`config.mk`:
```
export PLATFORM = asap7
export DESIGN_NAME = aluv_scheduler_flat
export DESIGN_NICKNAME = d
export VERILOG_FILES = /design/src/rtl/aluv_pkg.sv /design/src/rtl/aluv_scheduler_if.sv /design/src/rtl/aluv_scheduler_rr_arbiter.sv /design/src/rtl/aluv_scheduler.sv /design/src/flat_wrapper.sv
export SDC_FILE = /design/constraint.sdc
export NUM_CORES = 1
export LEC_CHECK = 0
export ABC_AREA = 1
export BUFFER_PORTS_ARGS = -buffer_cell BUFx2_ASAP7_75t_R
export CORE_UTILIZATION = 46
export CORNER = BC
export CTS_CLUSTER_SIZE = 30
export DETAILED_ROUTE_END_ITERATION = 8
export PLACE_DENSITY_LB_ADDON = 0.3
export SLEW_MARGIN = 10
export SYNTH_ARGS = -nofsm -noshare
export SYNTH_HDL_FRONTEND = slang
export SYNTH_SLANG_ARGS = --single-unit
```
`constraint.sdc`:
```
# times in ps, capacitances in fF
create_clock -name clk -period 636 [get_ports clk]
set_input_delay 127.2 -clock clk [delete_from_list [all_inputs] [get_ports clk]]
set_output_delay 127.2 -clock clk [all_outputs]
set_load 2 [all_outputs]
```
`src/rtl/aluv_pkg.sv`:
```
// Shared types and constants for the ALUV scheduler slice: opcodes, FSM states, lane vectors.
package aluv_pkg;

    localparam int ALUV_DATA_WIDTH    = 8;
    localparam int ALUV_LANES         = 8;
    localparam int ALUV_SELECTOR_SIZE = 4;

    localparam logic [3:0] ALUV_OP_ADD = 4'b0100;
    localparam logic [3:0] ALUV_OP_SUB = 4'b1101;
    localparam logic [3:0] ALUV_OP_MUL = 4'b0101;

    typedef enum logic [1:0] {
        ST_IDLE  = 2'd0,
        ST_EXEC  = 2'd1,
        ST_EXEC2 = 2'd2,
        ST_RESP  = 2'd3
    } state_t;

    typedef logic [ALUV_LANES-1:0][ALUV_DATA_WIDTH-1:0] lane_vec_t;

endpackage

```
`src/rtl/aluv_scheduler_if.sv`:
```
// Request/response bundle between the vector issue ports and the ALUV scheduler.
interface aluv_scheduler_if #(
    parameter int DATA_WIDTH    = 8,
    parameter int LANES         = 8,
    parameter int SELECTOR_SIZE = 4,
    parameter int NUM_REQ       = 2
);
    logic [NUM_REQ-1:0]                              req_valid;
    logic [NUM_REQ-1:0]                              req_ready;
    logic [NUM_REQ-1:0][SELECTOR_SIZE-1:0]           req_selector;
    logic [NUM_REQ-1:0][LANES-1:0][DATA_WIDTH-1:0]   req_op1;
    logic [NUM_REQ-1:0][LANES-1:0][DATA_WIDTH-1:0]   req_op2;
    logic [NUM_REQ-1:0]                              rsp_valid;
    logic [NUM_REQ-1:0]                              rsp_ready;
    logic [LANES-1:0][DATA_WIDTH-1:0]                rsp_data;

    // Scheduler side.
    modport slave (
        input  req_valid, req_selector, req_op1, req_op2, rsp_ready,
        output req_ready, rsp_valid, rsp_data
    );

    // Requester side.
    modport master (
        output req_valid, req_selector, req_op1, req_op2, rsp_ready,
        input  req_ready, rsp_valid, rsp_data
    );
endinterface

```
`src/rtl/aluv_scheduler_rr_arbiter.sv`:
```
// Round-robin arbiter: picks the first active request after last_grant, wrapping around.
module rr_arbiter #(
    parameter int NUM_REQ = 2
) (
    input  logic [NUM_REQ-1:0]         req,
    input  logic [$clog2(NUM_REQ)-1:0] last_grant,
    output logic [NUM_REQ-1:0]         grant,
    output logic [$clog2(NUM_REQ)-1:0] grant_idx,
    output logic                       grant_valid
);
    localparam int IDX_W = $clog2(NUM_REQ);

    logic [IDX_W-1:0] cand;

    always_comb begin
        cand        = '0;
        grant_idx   = '0;
        grant_valid = 1'b0;
        for (int i = 1; i <= NUM_REQ; i++) begin
            cand = IDX_W'((int'(last_grant) + i) % NUM_REQ);
            if (!grant_valid && req[cand]) begin
                grant_valid = 1'b1;
                grant_idx   = cand;
            end
        end
    end

    for (genvar gi = 0; gi < NUM_REQ; gi++) begin : g_onehot
        assign grant[gi] = grant_valid && (grant_idx == IDX_W'(gi));
    end

endmodule

```
`src/rtl/aluv_scheduler.sv`:
```
// Shares one vector ALU between NUM_REQ requesters: arbitrate, latch operands, execute, respond.
// Define ALUV_SCHED_MUL_MULTICYCLE_EN to give MUL an extra EXEC2 cycle before capture.
module aluv_scheduler
    import aluv_pkg::*;
#(
    parameter int DATA_WIDTH    = ALUV_DATA_WIDTH,
    parameter int LANES         = ALUV_LANES,
    parameter int SELECTOR_SIZE = ALUV_SELECTOR_SIZE,
    parameter int NUM_REQ       = 2
) (
    input  logic                             clk,
    input  logic                             rst,
    aluv_scheduler_if.slave                  bus,
    output logic [SELECTOR_SIZE-1:0]         alu_selector,
    output logic [LANES-1:0][DATA_WIDTH-1:0] alu_operand1,
    output logic [LANES-1:0][DATA_WIDTH-1:0] alu_operand2,
    input  logic [LANES-1:0][DATA_WIDTH-1:0] alu_out,
    output logic                             busy
);
    localparam int IDX_W = $clog2(NUM_REQ);

    state_t                           state_reg;
    logic [IDX_W-1:0]                 last_grant_reg;
    logic [IDX_W-1:0]                 owner_reg;
    logic [SELECTOR_SIZE-1:0]         sel_reg;
    logic [LANES-1:0][DATA_WIDTH-1:0] op1_reg;
    logic [LANES-1:0][DATA_WIDTH-1:0] op2_reg;
    logic [LANES-1:0][DATA_WIDTH-1:0] result_reg;
    logic [NUM_REQ-1:0]               rsp_valid_reg;

    logic [NUM_REQ-1:0] grant;
    logic [IDX_W-1:0]   grant_idx;
    logic               grant_valid;

    rr_arbiter #(.NUM_REQ(NUM_REQ)) u_arb (
        .req         (bus.req_valid),
        .last_grant  (last_grant_reg),
        .grant       (grant),
        .grant_idx   (grant_idx),
        .grant_valid (grant_valid)
    );

    // Ready is only offered while idle, so at most one request is taken per operation.
    for (genvar gi = 0; gi < NUM_REQ; gi++) begin : g_ready
        assign bus.req_ready[gi] = (state_reg == ST_IDLE) && grant[gi];
    end

    assign bus.rsp_valid = rsp_valid_reg;
    assign bus.rsp_data  = result_reg;
    assign alu_selector  = sel_reg;
    assign alu_operand1  = op1_reg;
    assign alu_operand2  = op2_reg;
    assign busy          = (state_reg != ST_IDLE);

    always_ff @(posedge clk or posedge rst) begin
        if (rst) begin
            state_reg      <= ST_IDLE;
            last_grant_reg <= IDX_W'(NUM_REQ - 1);
            owner_reg      <= '0;
            sel_reg        <= '0;
            op1_reg        <= '0;
            op2_reg        <= '0;
            result_reg     <= '0;
            rsp_valid_reg  <= '0;
        end else begin
            case (state_reg)
                ST_IDLE: begin
                    if (grant_valid) begin
                        sel_reg        <= bus.req_selector[grant_idx];
                        op1_reg        <= bus.req_op1[grant_idx];
                        op2_reg        <= bus.req_op2[grant_idx];
                        owner_reg      <= grant_idx;
                        last_grant_reg <= grant_idx;
                        state_reg      <= ST_EXEC;
                    end
                end
                ST_EXEC: begin
`ifdef ALUV_SCHED_MUL_MULTICYCLE_EN
                    if (sel_reg == SELECTOR_SIZE'(ALUV_OP_MUL)) begin
                        state_reg <= ST_EXEC2;
                    end else begin
                        result_reg    <= alu_out;
                        rsp_valid_reg <= NUM_REQ'(1) << owner_reg;
                        state_reg     <= ST_RESP;
                    end
`else
                    result_reg    <= alu_out;
                    rsp_valid_reg <= NUM_REQ'(1) << owner_reg;
                    state_reg     <= ST_RESP;
`endif
                end
`ifdef ALUV_SCHED_MUL_MULTICYCLE_EN
                ST_EXEC2: begin
                    result_reg    <= alu_out;
                    rsp_valid_reg <= NUM_REQ'(1) << owner_reg;
                    state_reg     <= ST_RESP;
                end
`endif
                ST_RESP: begin
                    if (bus.rsp_ready[owner_reg]) begin
                        rsp_valid_reg <= '0;
                        state_reg     <= ST_IDLE;
                    end
                end
                default: state_reg <= ST_IDLE;
            endcase
        end
    end

endmodule

```
`src/flat_wrapper.sv`:
```
// flat-port wrapper written by rule: the top's interface ports become plain ports
module aluv_scheduler_flat import aluv_pkg::*;
#(
    parameter int DATA_WIDTH    = ALUV_DATA_WIDTH,
    parameter int LANES         = ALUV_LANES,
    parameter int SELECTOR_SIZE = ALUV_SELECTOR_SIZE,
    parameter int NUM_REQ       = 2
)
  (clk, rst, alu_selector, alu_operand1, alu_operand2, alu_out, busy, bus_req_valid, bus_req_selector, bus_req_op1, bus_req_op2, bus_rsp_ready, bus_req_ready, bus_rsp_valid, bus_rsp_data);
  aluv_scheduler_if #(.DATA_WIDTH(DATA_WIDTH), .LANES(LANES), .SELECTOR_SIZE(SELECTOR_SIZE), .NUM_REQ(NUM_REQ)) bus_i ();
  input  logic clk;
  input  logic rst;
  output logic [SELECTOR_SIZE-1:0] alu_selector;
  output logic [LANES-1:0][DATA_WIDTH-1:0] alu_operand1;
  output logic [LANES-1:0][DATA_WIDTH-1:0] alu_operand2;
  input  logic [LANES-1:0][DATA_WIDTH-1:0] alu_out;
  output logic busy;
  input wire logic [$bits(bus_i.req_valid)-1:0] bus_req_valid;
  input wire logic [$bits(bus_i.req_selector)-1:0] bus_req_selector;
  input wire logic [$bits(bus_i.req_op1)-1:0] bus_req_op1;
  input wire logic [$bits(bus_i.req_op2)-1:0] bus_req_op2;
  input wire logic [$bits(bus_i.rsp_ready)-1:0] bus_rsp_ready;
  output wire logic [$bits(bus_i.req_ready)-1:0] bus_req_ready;
  output wire logic [$bits(bus_i.rsp_valid)-1:0] bus_rsp_valid;
  output wire logic [$bits(bus_i.rsp_data)-1:0] bus_rsp_data;
  assign bus_i.req_valid = bus_req_valid;
  assign bus_i.req_selector = bus_req_selector;
  assign bus_i.req_op1 = bus_req_op1;
  assign bus_i.req_op2 = bus_req_op2;
  assign bus_i.rsp_ready = bus_rsp_ready;
  assign bus_req_ready = bus_i.req_ready;
  assign bus_rsp_valid = bus_i.rsp_valid;
  assign bus_rsp_data = bus_i.rsp_data;
  aluv_scheduler #(.DATA_WIDTH(DATA_WIDTH), .LANES(LANES), .SELECTOR_SIZE(SELECTOR_SIZE), .NUM_REQ(NUM_REQ)) u_core (.clk(clk), .rst(rst), .bus(bus_i), .alu_selector(alu_selector), .alu_operand1(alu_operand1), .alu_operand2(alu_operand2), .alu_out(alu_out), .busy(busy));
endmodule
```
`asap7_excerpts/config.mk`:
```
# Excerpt of asap7/config.mk
# The design's config.mk overrides what is set with ?=.
export DONT_USE_CELLS          = *x1p*_ASAP7* *xp*_ASAP7*
export DONT_USE_CELLS          += SDF* ICG*
export MIN_ROUTING_LAYER       ?= M2
export MIN_CLK_ROUTING_LAYER   ?= M4
export MAX_ROUTING_LAYER       ?= M7
```
`asap7_excerpts/tech.lef`:
```
# Excerpt of asap7/lef/asap7_tech_1x_201209.lef
LAYER M1
  TYPE ROUTING ;
  DIRECTION VERTICAL ;
  PITCH 0.036 ;
  WIDTH 0.018 ;
END M1
LAYER M2
  TYPE ROUTING ;
  DIRECTION HORIZONTAL ;
  WIDTH 0.018 ;
  PITCH 0.045 0.036 ;
END M2
LAYER M3
  TYPE ROUTING ;
  DIRECTION VERTICAL ;
  PITCH 0.036 ;
  WIDTH 0.018 ;
END M3
LAYER M4
  TYPE ROUTING ;
  DIRECTION HORIZONTAL ;
  PITCH 0.048 ;
  WIDTH 0.024 ;
END M4
LAYER M5
  TYPE ROUTING ;
  DIRECTION VERTICAL ;
  PITCH 0.048 ;
  WIDTH 0.024 ;
END M5
LAYER M6
  TYPE ROUTING ;
  DIRECTION HORIZONTAL ;
  PITCH 0.064 ;
  WIDTH 0.032 ;
END M6
LAYER M7
  TYPE ROUTING ;
  DIRECTION VERTICAL ;
  PITCH 0.064 ;
  WIDTH 0.032 ;
  TYPE ROUTING ;
  DIRECTION VERTICAL ;
END M7
# Excerpt of asap7/lef/asap7sc7p5t_28_R_1x_220121a.lef
SITE asap7sc7p5t
  CLASS CORE ;
  SIZE 0.054 BY 0.270 ;
END asap7sc7p5t
```
`asap7_excerpts/setRC.tcl`:
```
# Excerpt of asap7/setRC.tcl
# kohm/um and fF/um, for estimates until the routed wires are extracted.
set_layer_rc -layer M2 -resistance 4.62311E-02 -capacitance 1.84542E-01
set_layer_rc -layer M3 -resistance 3.63251E-02 -capacitance 1.53955E-01
set_layer_rc -layer M4 -resistance 2.03083E-02 -capacitance 1.89434E-01
set_layer_rc -layer M5 -resistance 1.93005E-02 -capacitance 1.71593E-01
set_layer_rc -layer M6 -resistance 1.18619E-02 -capacitance 1.76146E-01
set_layer_rc -layer M7 -resistance 1.25311E-02 -capacitance 1.47030E-01
set_wire_rc -signal -resistance 3.23151E-02 -capacitance 1.73323E-01
set_wire_rc -clock -resistance 5.13971E-02 -capacitance 1.44549E-01
```
`asap7_excerpts/cells.lib`:
```
/* An excerpt, not the whole library; the values are those that the flow read. Cells: for some kinds
   of gate, the type with the most instances after synthesis (run 1). Some cells of the worst setup
   path after layout (run 1) are included. Delay tables are given for some arcs of that path. The
   other tables are samples, cut to their first index points. All files have the units and
   conditions of the first. Other cells, attributes and tables are omitted. */
/* asap7/lib/NLDM/asap7sc7p5t_INVBUF_RVT_FF_nldm_220122.lib.gz */
library (asap7sc7p5t_INVBUF_RVT_FF_nldm_211120) {
  delay_model : table_lookup;
  capacitive_load_unit (1,ff);
  leakage_power_unit : "1pW";
  time_unit : "1ps";
  voltage_unit : "1V";
  input_threshold_pct_fall : 50;
  input_threshold_pct_rise : 50;
  nom_temperature : 0;
  nom_voltage : 0.77;
  output_threshold_pct_fall : 50;
  output_threshold_pct_rise : 50;
  slew_lower_threshold_pct_fall : 10;
  slew_lower_threshold_pct_rise : 10;
  slew_upper_threshold_pct_fall : 90;
  slew_upper_threshold_pct_rise : 90;
  operating_conditions (PVT_0P77V_0C) {
    process : 1;
    temperature : 0;
    voltage : 0.77;
  }
  lu_table_template (delay_template_7x7_x1) {
    variable_1 : input_net_transition;
    variable_2 : total_output_net_capacitance;
  }
  cell (INVx1_ASAP7_75t_R) {
    area : 0.04374;
    leakage_power () {
      value : 32.6162;
    }
    pin (Y) {
      direction : output;
      function : "!A";
    }
    pin (A) {
      direction : input;
      capacitance : 0.683716;
    }
  }
  cell (INVx6_ASAP7_75t_R) {
    area : 0.11664;
    pin (Y) {
      direction : output;
      function : "!A";
      timing () {
        related_pin : "A";
        timing_sense : negative_unate;
        timing_type : combinational;
        cell_rise (delay_template_7x7_x1) {
          index_1 ("5, 10, 20, 40, 80, 160, 320");
          index_2 ("5.76, 11.52, 23.04, 46.08, 92.16, 184.32, 368.64");
          values ( \
            "5.78069, 8.4546, 13.6295, 23.9982, 44.7, 86.1642, 169.062", \
            "7.34842, 10.0956, 15.4003, 25.6548, 46.3901, 87.857, 170.782", \
            "9.58456, 13.2167, 18.8423, 29.2507, 50.047, 91.4989, 174.269", \
            "12.6889, 17.5425, 24.853, 36.1611, 56.8653, 98.0483, 180.865", \
            "16.9964, 23.512, 33.1053, 48.1162, 70.8166, 112.03, 194.794", \
            "23.2498, 31.8147, 45.0413, 64.6771, 94.7771, 140.571, 223.387", \
            "32.4422, 43.7066, 61.2753, 88.0268, 127.693, 188.04, 279.049" \
          );
        }
      }
    }
    pin (A) {
      direction : input;
      capacitance : 3.86653;
    }
  }
}
/* asap7/lib/NLDM/asap7sc7p5t_OA_RVT_FF_nldm_211120.lib.gz */
library (asap7sc7p5t_OA_RVT_FF_nldm_211120) {
  power_lut_template (power_template_7x7_x1) {
    variable_1 : input_transition_time;
    variable_2 : total_output_net_capacitance;
  }
  cell (OAI21x1_ASAP7_75t_R) {
    area : 0.11664;
    leakage_power () {
      value : 91.5746;
    }
    pin (Y) {
      direction : output;
      function : "(!A1 * !A2) + (!B)";
      internal_power () {
        related_pin : "B";
        when : "(!A1 * A2)";
        rise_power (power_template_7x7_x1) {
          index_1 ("5, 10");
          index_2 ("0.72, 1.44, 2.88");
          values ( \
            "0.448331, 0.457, 0.469057", \
            "0.437945, 0.443176, 0.454229" \
          );
        }
      }
    }
    pin (A1) {
      direction : input;
      capacitance : 1.23921;
    }
    pin (A2) {
      direction : input;
      capacitance : 1.07892;
    }
    pin (B) {
      direction : input;
      capacitance : 1.37889;
    }
  }
}
/* asap7/lib/NLDM/asap7sc7p5t_SIMPLE_RVT_FF_nldm_211120.lib.gz */
library (asap7sc7p5t_SIMPLE_RVT_FF_nldm_250407) {
  lu_table_template (delay_template_7x7) {
    variable_1 : input_net_transition;
    variable_2 : total_output_net_capacitance;
  }
  cell (AND2x2_ASAP7_75t_R) {
    area : 0.08748;
    cell_leakage_power : 91.3895;
    leakage_power () {
      value : 91.3895;
    }
    pin (Y) {
      direction : output;
      function : "(A * B)";
    }
    pin (A) {
      direction : input;
      capacitance : 0.565527;
    }
    pin (B) {
      direction : input;
      capacitance : 0.577011;
    }
  }
  cell (NAND2x2_ASAP7_75t_R) {
    area : 0.1458;
    cell_leakage_power : 146.047;
    leakage_power () {
      value : 146.047;
    }
    pin (Y) {
      direction : output;
      function : "(!A) + (!B)";
      timing () {
        related_pin : "B";
        timing_sense : negative_unate;
        timing_type : combinational;
        cell_rise (delay_template_7x7) {
          index_1 ("5, 10, 20, 40, 80, 160, 320");
          index_2 ("1.44, 2.88, 5.76, 11.52, 23.04, 46.08, 92.16");
          values ( \
            "6.34255, 8.44249, 12.4331, 20.1678, 35.4578, 65.9191, 126.773", \
            "7.92297, 10.0419, 14.0515, 21.8378, 37.182, 67.673, 128.519", \
            "10.1703, 12.9648, 17.418, 25.23, 40.6147, 71.1516, 132.055", \
            "13.4707, 17.103, 22.9483, 32.1045, 47.5638, 78.1597, 139.102", \
            "18.4065, 23.1983, 30.8732, 42.9056, 61.3501, 92.3147, 153.208", \
            "26.0384, 32.2279, 42.4121, 58.3301, 82.613, 119.963, 181.664", \
            "38.362, 46.5426, 59.8287, 80.7345, 113.105, 162.384, 237.035" \
          );
        }
      }
    }
    pin (A) {
      direction : input;
      capacitance : 2.09909;
    }
    pin (B) {
      direction : input;
      capacitance : 2.22176;
    }
  }
  cell (NOR2x1_ASAP7_75t_R) {
    area : 0.08748;
    pin (Y) {
      direction : output;
      function : "(!A * !B)";
      timing () {
        related_pin : "B";
        timing_sense : negative_unate;
        timing_type : combinational;
        cell_fall (delay_template_7x7) {
          index_1 ("5, 10, 20, 40, 80, 160, 320");
          index_2 ("0.72, 1.44, 2.88, 5.76, 11.52, 23.04, 46.08");
          values ( \
            "5.76459, 7.58798, 11.061, 17.8188, 31.1867, 57.8425, 111.108", \
            "7.09374, 9.07232, 12.5792, 19.3799, 32.7821, 59.4597, 112.744", \
            "8.81029, 11.4265, 15.6103, 22.5113, 35.9617, 62.696, 115.993", \
            "11.1162, 14.5169, 20.0074, 28.5541, 42.3803, 69.1332, 122.453", \
            "14.1667, 18.6409, 25.8586, 37.1815, 54.4579, 82.1005, 135.469", \
            "18.2503, 24.149, 33.5791, 48.4299, 71.3225, 106.142, 161.47", \
            "23.5388, 31.4111, 43.8414, 63.4648, 93.5587, 139.744, 209.659" \
          );
        }
      }
    }
    pin (A) {
      direction : input;
      capacitance : 1.08944;
    }
    pin (B) {
      direction : input;
      capacitance : 1.10419;
    }
  }
}
/* asap7/lib/NLDM/asap7sc7p5t_SEQ_RVT_FF_nldm_220123.lib */
library (asap7sc7p5t_SEQ_RVT_FF_nldm_220123) {
  power_lut_template (passive_power_template_7x1) {
    variable_1 : input_transition_time;
  }
  cell (DFFASRHQNx1_ASAP7_75t_R) {
    area : 0.37908;
    leakage_power () {
      value : 190.671;
    }
    pin (QN) {
      direction : output;
      function : "IQN";
    }
    pin (CLK) {
      direction : input;
      capacitance : 0.503152;
      internal_power () {
        when : "(!D * !RESETN * !SETN * !QN)";
        rise_power (passive_power_template_7x1) {
          index_1 ("5, 10, 20");
          values ( \
            "0.3345, 0.32966, 0.324972" \
          );
        }
      }
    }
    pin (D) {
      direction : input;
      capacitance : 0.623429;
    }
    pin (RESETN) {
      direction : input;
      capacitance : 0.802909;
    }
    pin (SETN) {
      direction : input;
      capacitance : 1.16446;
    }
    ff (IQN,IQNN) {
      clear : "!SETN";
      clocked_on : "CLK";
      next_state : "!D";
      preset : "!RESETN";
    }
  }
}
```
[Cells and area after synthesis (run 1), for the excerpt's cell types]
Cells by type
  INVx1: count 336, total area 14.697 um^2
  OAI21x1: count 268, total area 31.260 um^2
  DFFASRHQNx1: count 202, total area 76.574 um^2
  AND2x2: count 133, total area 11.635 um^2
  NAND2x2: count 71, total area 10.352 um^2
  NOR2x1: count 69, total area 6.036 um^2
  other types (10): count 211, total area 19.377 um^2
  total: count 1290, total area 169.930 um^2

[Slew, load and delay along the final worst setup path (run 1)]
Extracted parasitics: loads include the wires, and delays are computed at the effective capacitance, not at the whole load.
Launch
  kind: register to output
  launch clock arrival: 70.5 ps
Arcs
  DFFASRHQNx1: pins CLK->QN, transitions rise->fall, input wire delay 0.0 ps, input transition 12.3 ps, load capacitance 8.93 fF, cell delay 66.6 ps
  NAND2x2: pins B->Y, transitions fall->rise, input wire delay 0.7 ps, input transition 58.5 ps, load capacitance 3.73 fF, cell delay 21.7 ps
  NOR2x2: pins A->Y, transitions rise->fall, input wire delay 0.7 ps, input transition 25.8 ps, load capacitance 27.55 fF, cell delay 42.6 ps
  INVx6: pins A->Y, transitions fall->rise, input wire delay 3.2 ps, input transition 80.2 ps, load capacitance 84.59 fF, cell delay 49.2 ps
  NOR2x1: pins B->Y, transitions rise->fall, input wire delay 3.4 ps, input transition 116.7 ps, load capacitance 0.69 fF, cell delay 15.8 ps
  BUFx2: pins A->Y, transitions fall->fall, input wire delay 0.0 ps, input transition 22.8 ps, load capacitance 2.91 fF, cell delay 20.9 ps
At the end point
  arrival time: 295.9 ps
  required time: 508.8 ps
  setup slack: 212.9 ps

==> impl_metrics.csv, run 1 <==
group,metric,value,unit
sta,tightest_slew,296.0,ps
routing,wl_per_cell,2.012,µm
clocking,clock_path_buffers,3,
sta,fmax,2364,MHz
floorplanning,design.die.area,450.3,µm²
routing,vias,13050,
floorplanning,coreArea,362.3,µm²
sta,finalSetupTns,0,ps
routing,drt_drc_violations_left,0,
finish,seqCellArea,76.57,µm²
sta,hold_viol,0,
floorplanning,io_pins,535,
finish,utilization,0.6147,
floorplanning,num_rows,70,
sta,clock-skew-final,4.451,ps
sta,rsz0062_at_grt,"false",
power,p_int,1.809,mW
clocking,clk_pin_slew,12,ps
finish,diodes,0,
logic_synthesis,synth_cell_types,16,
global_route,grt_pass1_vias,12600,
setup_path,arrival,296,ps
routing,first_iter_violations,198,
logic_synthesis,synthCells,1290,
routing,totalWireLength,4318,µm
clocking,postCtsSetupRepairBufs,0,
logic_synthesis,synth_area,169.9,µm²
setup_path,crit_required,509,ps
power,seqPwrFrac,0.308,
logic_synthesis,synth-async-reset-ratio,1.000,
finish,mostFrequentLayoutCells,"BUFx2 (544), INVx1 (335), OAI21x1 (268), DFFASRHQNx1 (202), TIEHIx1 (202)",
logic_synthesis,synth-main-ff-cell,"DFFASRHQNx1",
clocking,cts_resized,0,
routing,drtAntennaViolNets,0,
finish,fillers,1977,
place,gp_congestion,0.5781,
clocking,clk_latency,72,ps
finish,final_common_cell,"BUFx2",
sta,post-route-period-util,0.6652,
global_route,grt_pass1_wl,6674,µm
setup_path,worst-path-max-fanout,36,
finish,multi_input_area,71.38,µm²
floorplanning,initial_core_util,0.4690,
sta,fin_ws,212.9,ps
logic_synthesis,syn_avg_cell_area,0.1317,µm²
finish,drive_gt1_frac,0.3968,
clocking,h-tree-depth,1,
logic_synthesis,ys.warnings.count,1,
place,dpl.hpwl,3383,µm
sta,relSlewSlack,0.07506,
setup_path,end_kind,"output pin",
setup_path,cp-start-kind,"flop",
flow_run,drv_cap,0,
clocking,numCtsBuffers,25,
clocking,hold_buffers,0,
finish,area_delta_synth_final,31.07,%
setup_path,critical_path_class,"reg2out",
power,p_leak,107.7,nW
global_route,grt_max_degree,92,
power,switching_share,0.4134,
clocking,clock-sinks,202,
sta,min_period,423.1,ps
clocking,cts_tree,"done",
power,power.density,13850,nW/µm²
power,p_sw,1.275,mW
global_route,grt_overflow,0,
routing,vias_per_cell,6.083,
worst_hold_path,worst_hold_path_type,"reg2reg",
sta,setup_viol,0,
routing,first_pass_iters,4,
global_route,grtUsageTotal,0.1148,
place,pre_cts_slack,210.8,ps
clocking,ctsRootBufferMaster,"BUFx4",
logic_synthesis,ys_ff_latch,202,
run_status,status,"finished clean",
power,vdd_drop_max,4.411,mV
floorplanning,die_y,21.22,µm
place,portBuffers,534,
logic_synthesis,ys_seq_area_frac,0.4506,
sta,drv_slew,0,
floorplanning,die_w,21.22,µm
finish,finalNetCount,2324,
power,p_comb_frac,0.553,
power,clock_power_share,0.138,
final cells by class:
| type | count | area share |
|---|---|---|
| inverters | 337 | 0.06671 |
| multi-input cells | 677 | 0.3205 |
| clock buffers | 43 | 0.02900 |
| well taps | 140 | 0.01833 |
| repair buffers | 545 | 0.1820 |
| flip-flops and latches | 202 | 0.3438 |
| tie cells | 202 | 0.03967 |
power groups by stage:
stage	clock [mW]	sequential, mW	combinational, mW
global route	0.448	0.962	1.79
CTS	0.432	0.952	1.72
detailed placement	0	0.962	1.71
global placement	0	0.958	1.69
finish	0.427	0.951	1.71
floorplan	0	0.951	1.29
worst paths after layout:
kind	from	endpoint	slack, ps	cells past startpoint
max	u_core.state_reg[0]	bus_req_ready[0]	213	5
min	u_core.last_grant_reg	u_core.last_grant_reg	38	1
max reg2reg	u_core.state_reg[0]	u_core.alu_operand1[23]	257	6
min reg2reg	u_core.last_grant_reg	u_core.last_grant_reg	38	1
max in group asynchronous	rst	u_core.last_grant_reg	411	3
min in group asynchronous	rst	u_core.bus.rsp_data[0]	89	2
layer usage:
metal | vias up | global-route usage | share of wire | wire (µm)
M1 | 5008 | - | - | -
M2 | 6737 | 0.2414 | 0.32 | 1373
M3 | 991 | 0.2096 | 0.44 | 1879
M4 | 316 | 0.07155 | 0.17 | 733
M5 | 2 | 0.04938 | 0.077 | 332
M6 | 0 | 0 | 0 | 0
M7 | - | 0 | 0 | 0
worst max-delay path: stages, from the launching register on:
cell and delay [ps]:
DFFASRHQNx1 67, NAND2x2 22, NOR2x2 43, INVx6 49, NOR2x1 16, BUFx2 21
synth_stat cells, types with 2 or more instances:
master       count  area share
AND2x2         133       0.068
NOR2x1          69       0.036
INVx1          336       0.086
BUFx4f           3      0.0021
AOI21x1          3      0.0021
NAND2x2         71       0.061
OAI21x1        268        0.18
BUFx2           57       0.024
DFFASRHQNx1    202        0.45
AO21x1          66       0.034
BUFx6f           2      0.0017
NAND2x1         67       0.034
BUFx12f          8       0.012
BUFx5            3      0.0021
per-stage QoR:
stage                     hold WS [ps]  power [mW]  std cells  instance area, µm²
after floorplan                  36.96       2.237       1491               178.7
after global placement           38.26       2.652       2102               215.9
after detailed placement         38.49       2.672       2102               215.9
after CTS                        38.75       3.098       2145               222.4
after global routing             39.86       3.197       2146               222.7
final                            38.36       3.084       2146               222.7
logic make-up (layout without fill, tap and decap cells):
logic type	count (synthesis)	in the layout	synth area share
AO/OA/AOI/OAI	337	337	0.2200
flip-flops	202	202	0.4506
buffers and inverters	410	925	0.1297
AND/OR/NAND/NOR	340	340	0.1994
other	1	202	0.0002574
Note: power is estimated with default switching activity, not from simulation.
==> run 2, diff against run 1 <==
--- a/config.mk
+++ b/config.mk
@@ -7,7 +7,7 @@
 export LEC_CHECK = 0
 export ABC_AREA = 1
 export BUFFER_PORTS_ARGS = -buffer_cell BUFx2_ASAP7_75t_R
-export CORE_UTILIZATION = 46
+export CORE_UTILIZATION = 51
 export CORNER = BC
 export CTS_CLUSTER_SIZE = 30
 export DETAILED_ROUTE_END_ITERATION = 8
==> constraint.sdc (replaced) <==
# times in ps, capacitances in fF
create_clock -name clk -period 390 [get_ports clk]
set_input_delay 78 -clock clk [delete_from_list [all_inputs] [get_ports clk]]
set_output_delay 78 -clock clk [all_outputs]
set_load 2 [all_outputs]
==> run 2 against run 1 <==
  * Cell count about the same
  * Flip-flop and latch count is the same
  * Global-route usage is 0.98 points higher
==> impl_metrics.csv, run 2 (synthesis results as in run 1) <==
group,metric,value,unit
sta,drv_slew,0,
sta,post-route-period-util,0.8326,
power,power.density,22300,nW/µm²
finish,area_delta_synth_final,30.79,%
finish,drive_gt1_frac,0.3980,
routing,vias,13000,
global_route,use_m4,0.08032,
sta,hold-worst-slack,18.92,ps
power,vdd_drop_max,6.453,mV
global_route,grtUsageTotal,0.1246,
sta,setup_viol,0,
sta,fin_ws,65.28,ps
finish,finalNetCount,2330,
run_status,status,"finished clean",
clocking,clk_latency,71,ps
clocking,numCtsBuffers,24,
routing,first_pass_iters,4,
floorplanning,coreArea,329.2,µm²
global_route,grt_busiest_layer,"M2",
place,dpl.hpwl,3392,µm
setup_path,arrival,247,ps
sta,relSlewSlack,0.2027,
flow_run,drv_cap,0,
finish,utilization,0.6751,
floorplanning,die_y,20.25,µm
sta,fmax,3080,MHz
global_route,grt_max_degree,115,
clocking,cts_tree,"done",
floorplanning,num_rows,67,
sta,min_period,324.7,ps
setup_path,reg2regPathDepth,6,
place,pre_cts_slack,116.1,ps
setup_path,critical_path_class,"reg2out",
global_route,grt_pass1_vias,12990,
sta,clock-skew-final,5.626,ps
routing,vias_per_cell,6.061,
power,p_leak,107.3,nW
finish,diodes,0,
global_route,m2_usage,0.2499,
setup_path,cp-start-kind,"flop",
global_route,grt_overflow,0,
clocking,clk_pin_slew,12,ps
setup_path,critical_path.startpoint,"u_core.state_reg[0]",
finish,mostFrequentLayoutCells,"BUFx2 (545), INVx1 (335), OAI21x1 (268), DFFASRHQNx1 (202), TIEHIx1 (202)",
place,gp_congestion,0.5985,
worst_hold_path,worst_hold_path_type,"in2reg",
floorplanning,initial_core_util,0.5162,
setup_path,r2r-end,"u_core.alu_operand2[18]",
sta,rsz0062_at_grt,"false",
clocking,postCtsSetupRepairBufs,0,
clocking,clock-sinks,202,
setup_path,r2r_start,"u_core.last_grant_reg",
sta,finalSetupTns,0,ps
setup_path,end_kind,"output pin",
routing,first_iter_violations,217,
floorplanning,design.die.area,410.2,µm²
floorplanning,io_pins,535,
routing,drtAntennaViolNets,0,
clocking,hold_buffers,0,
clocking,cts_resized,0,
routing,wl_per_cell,1.983,µm
finish,final_common_cell,"BUFx2",
setup_path,crit_required,312,ps
sta,hold_viol,0,
clocking,clock_path_buffers,3,
global_route,use_m3,0.2332,
place,portBuffers,534,
setup_path,rrSetupSlack,93,ps
floorplanning,die_w,20.25,µm
clocking,ctsRootBufferMaster,"BUFx4",
setup_path,cp-endpoint,"bus_req_ready[1]",
power,power,4.956,mW
global_route,grt_pass1_wl,6581,µm
clocking,h-tree-depth,1,
routing,totalWireLength,4252,µm
setup_path,worst-path-max-fanout,12,
routing,drt_drc_violations_left,0,
sta,tightest_slew,255.1,ps
[run 2: metrics by stage]
stage | instances | cell area, µm²
global route | 2144 | 222.2
CTS | 2144 | 222.2
detailed placement | 2104 | 216.6
finish | 2144 | 222.2
floorplan | 1491 | 178.7
global placement | 2104 | 216.6
[run 2: per-layer routing]
metal	vias up	wire [µm]
M4	314	757
M5	6	347
M3	987	1867
M7	-	5
M2	6668	1273
M6	2	1
M1	5018	-
[run 2: area by class of cell]
type | instances | area (µm²)
Multi-Input combinational cell | 677 | 71.38
Sequential cell | 202 | 76.57
Tie cell | 202 | 8.835
Clock buffer | 40 | 5.657
Inverter | 337 | 14.86
Fill cell | 1755 | 107.0
Timing Repair Buffer | 552 | 41.03
Tap cell | 134 | 3.907
[run 2: where the power goes]
part | total (mW) | leakage [nW] | switching, mW | internal (mW)
Combinational | 2.78 | 79.4 | 1.62 | 1.16
Sequential | 1.55 | 23.3 | 0.183 | 1.37
Clock | 0.627 | 4.66 | 0.273 | 0.354
Total | 4.96 | 107 | 2.07 | 2.88
[run 2: worst min-delay path by stage]
stage          cells after the start                       to  slack, ps                     from
2_1_floorplan                      1  u_core.bus.rsp_valid[0]         37  u_core.bus.rsp_valid[0]
3_5_place_dp                       1  u_core.bus.rsp_valid[0]         39  u_core.bus.rsp_valid[0]
4_1_cts                            2  u_core.bus.rsp_data[49]         16              alu_out[49]
3_3_place_gp                       1  u_core.bus.rsp_valid[1]         38  u_core.bus.rsp_valid[1]
6_report                           2  u_core.bus.rsp_data[63]         19              alu_out[63]
5_1_grt                            2  u_core.bus.rsp_data[54]         13              alu_out[54]
[run 2: critical path: stages (launching register included)]
cell and delay (ps):
DFFASRHQNx1 66, NAND2x2 20, NOR2x2 32, NAND2x1 28, INVx1 10, BUFx2 17
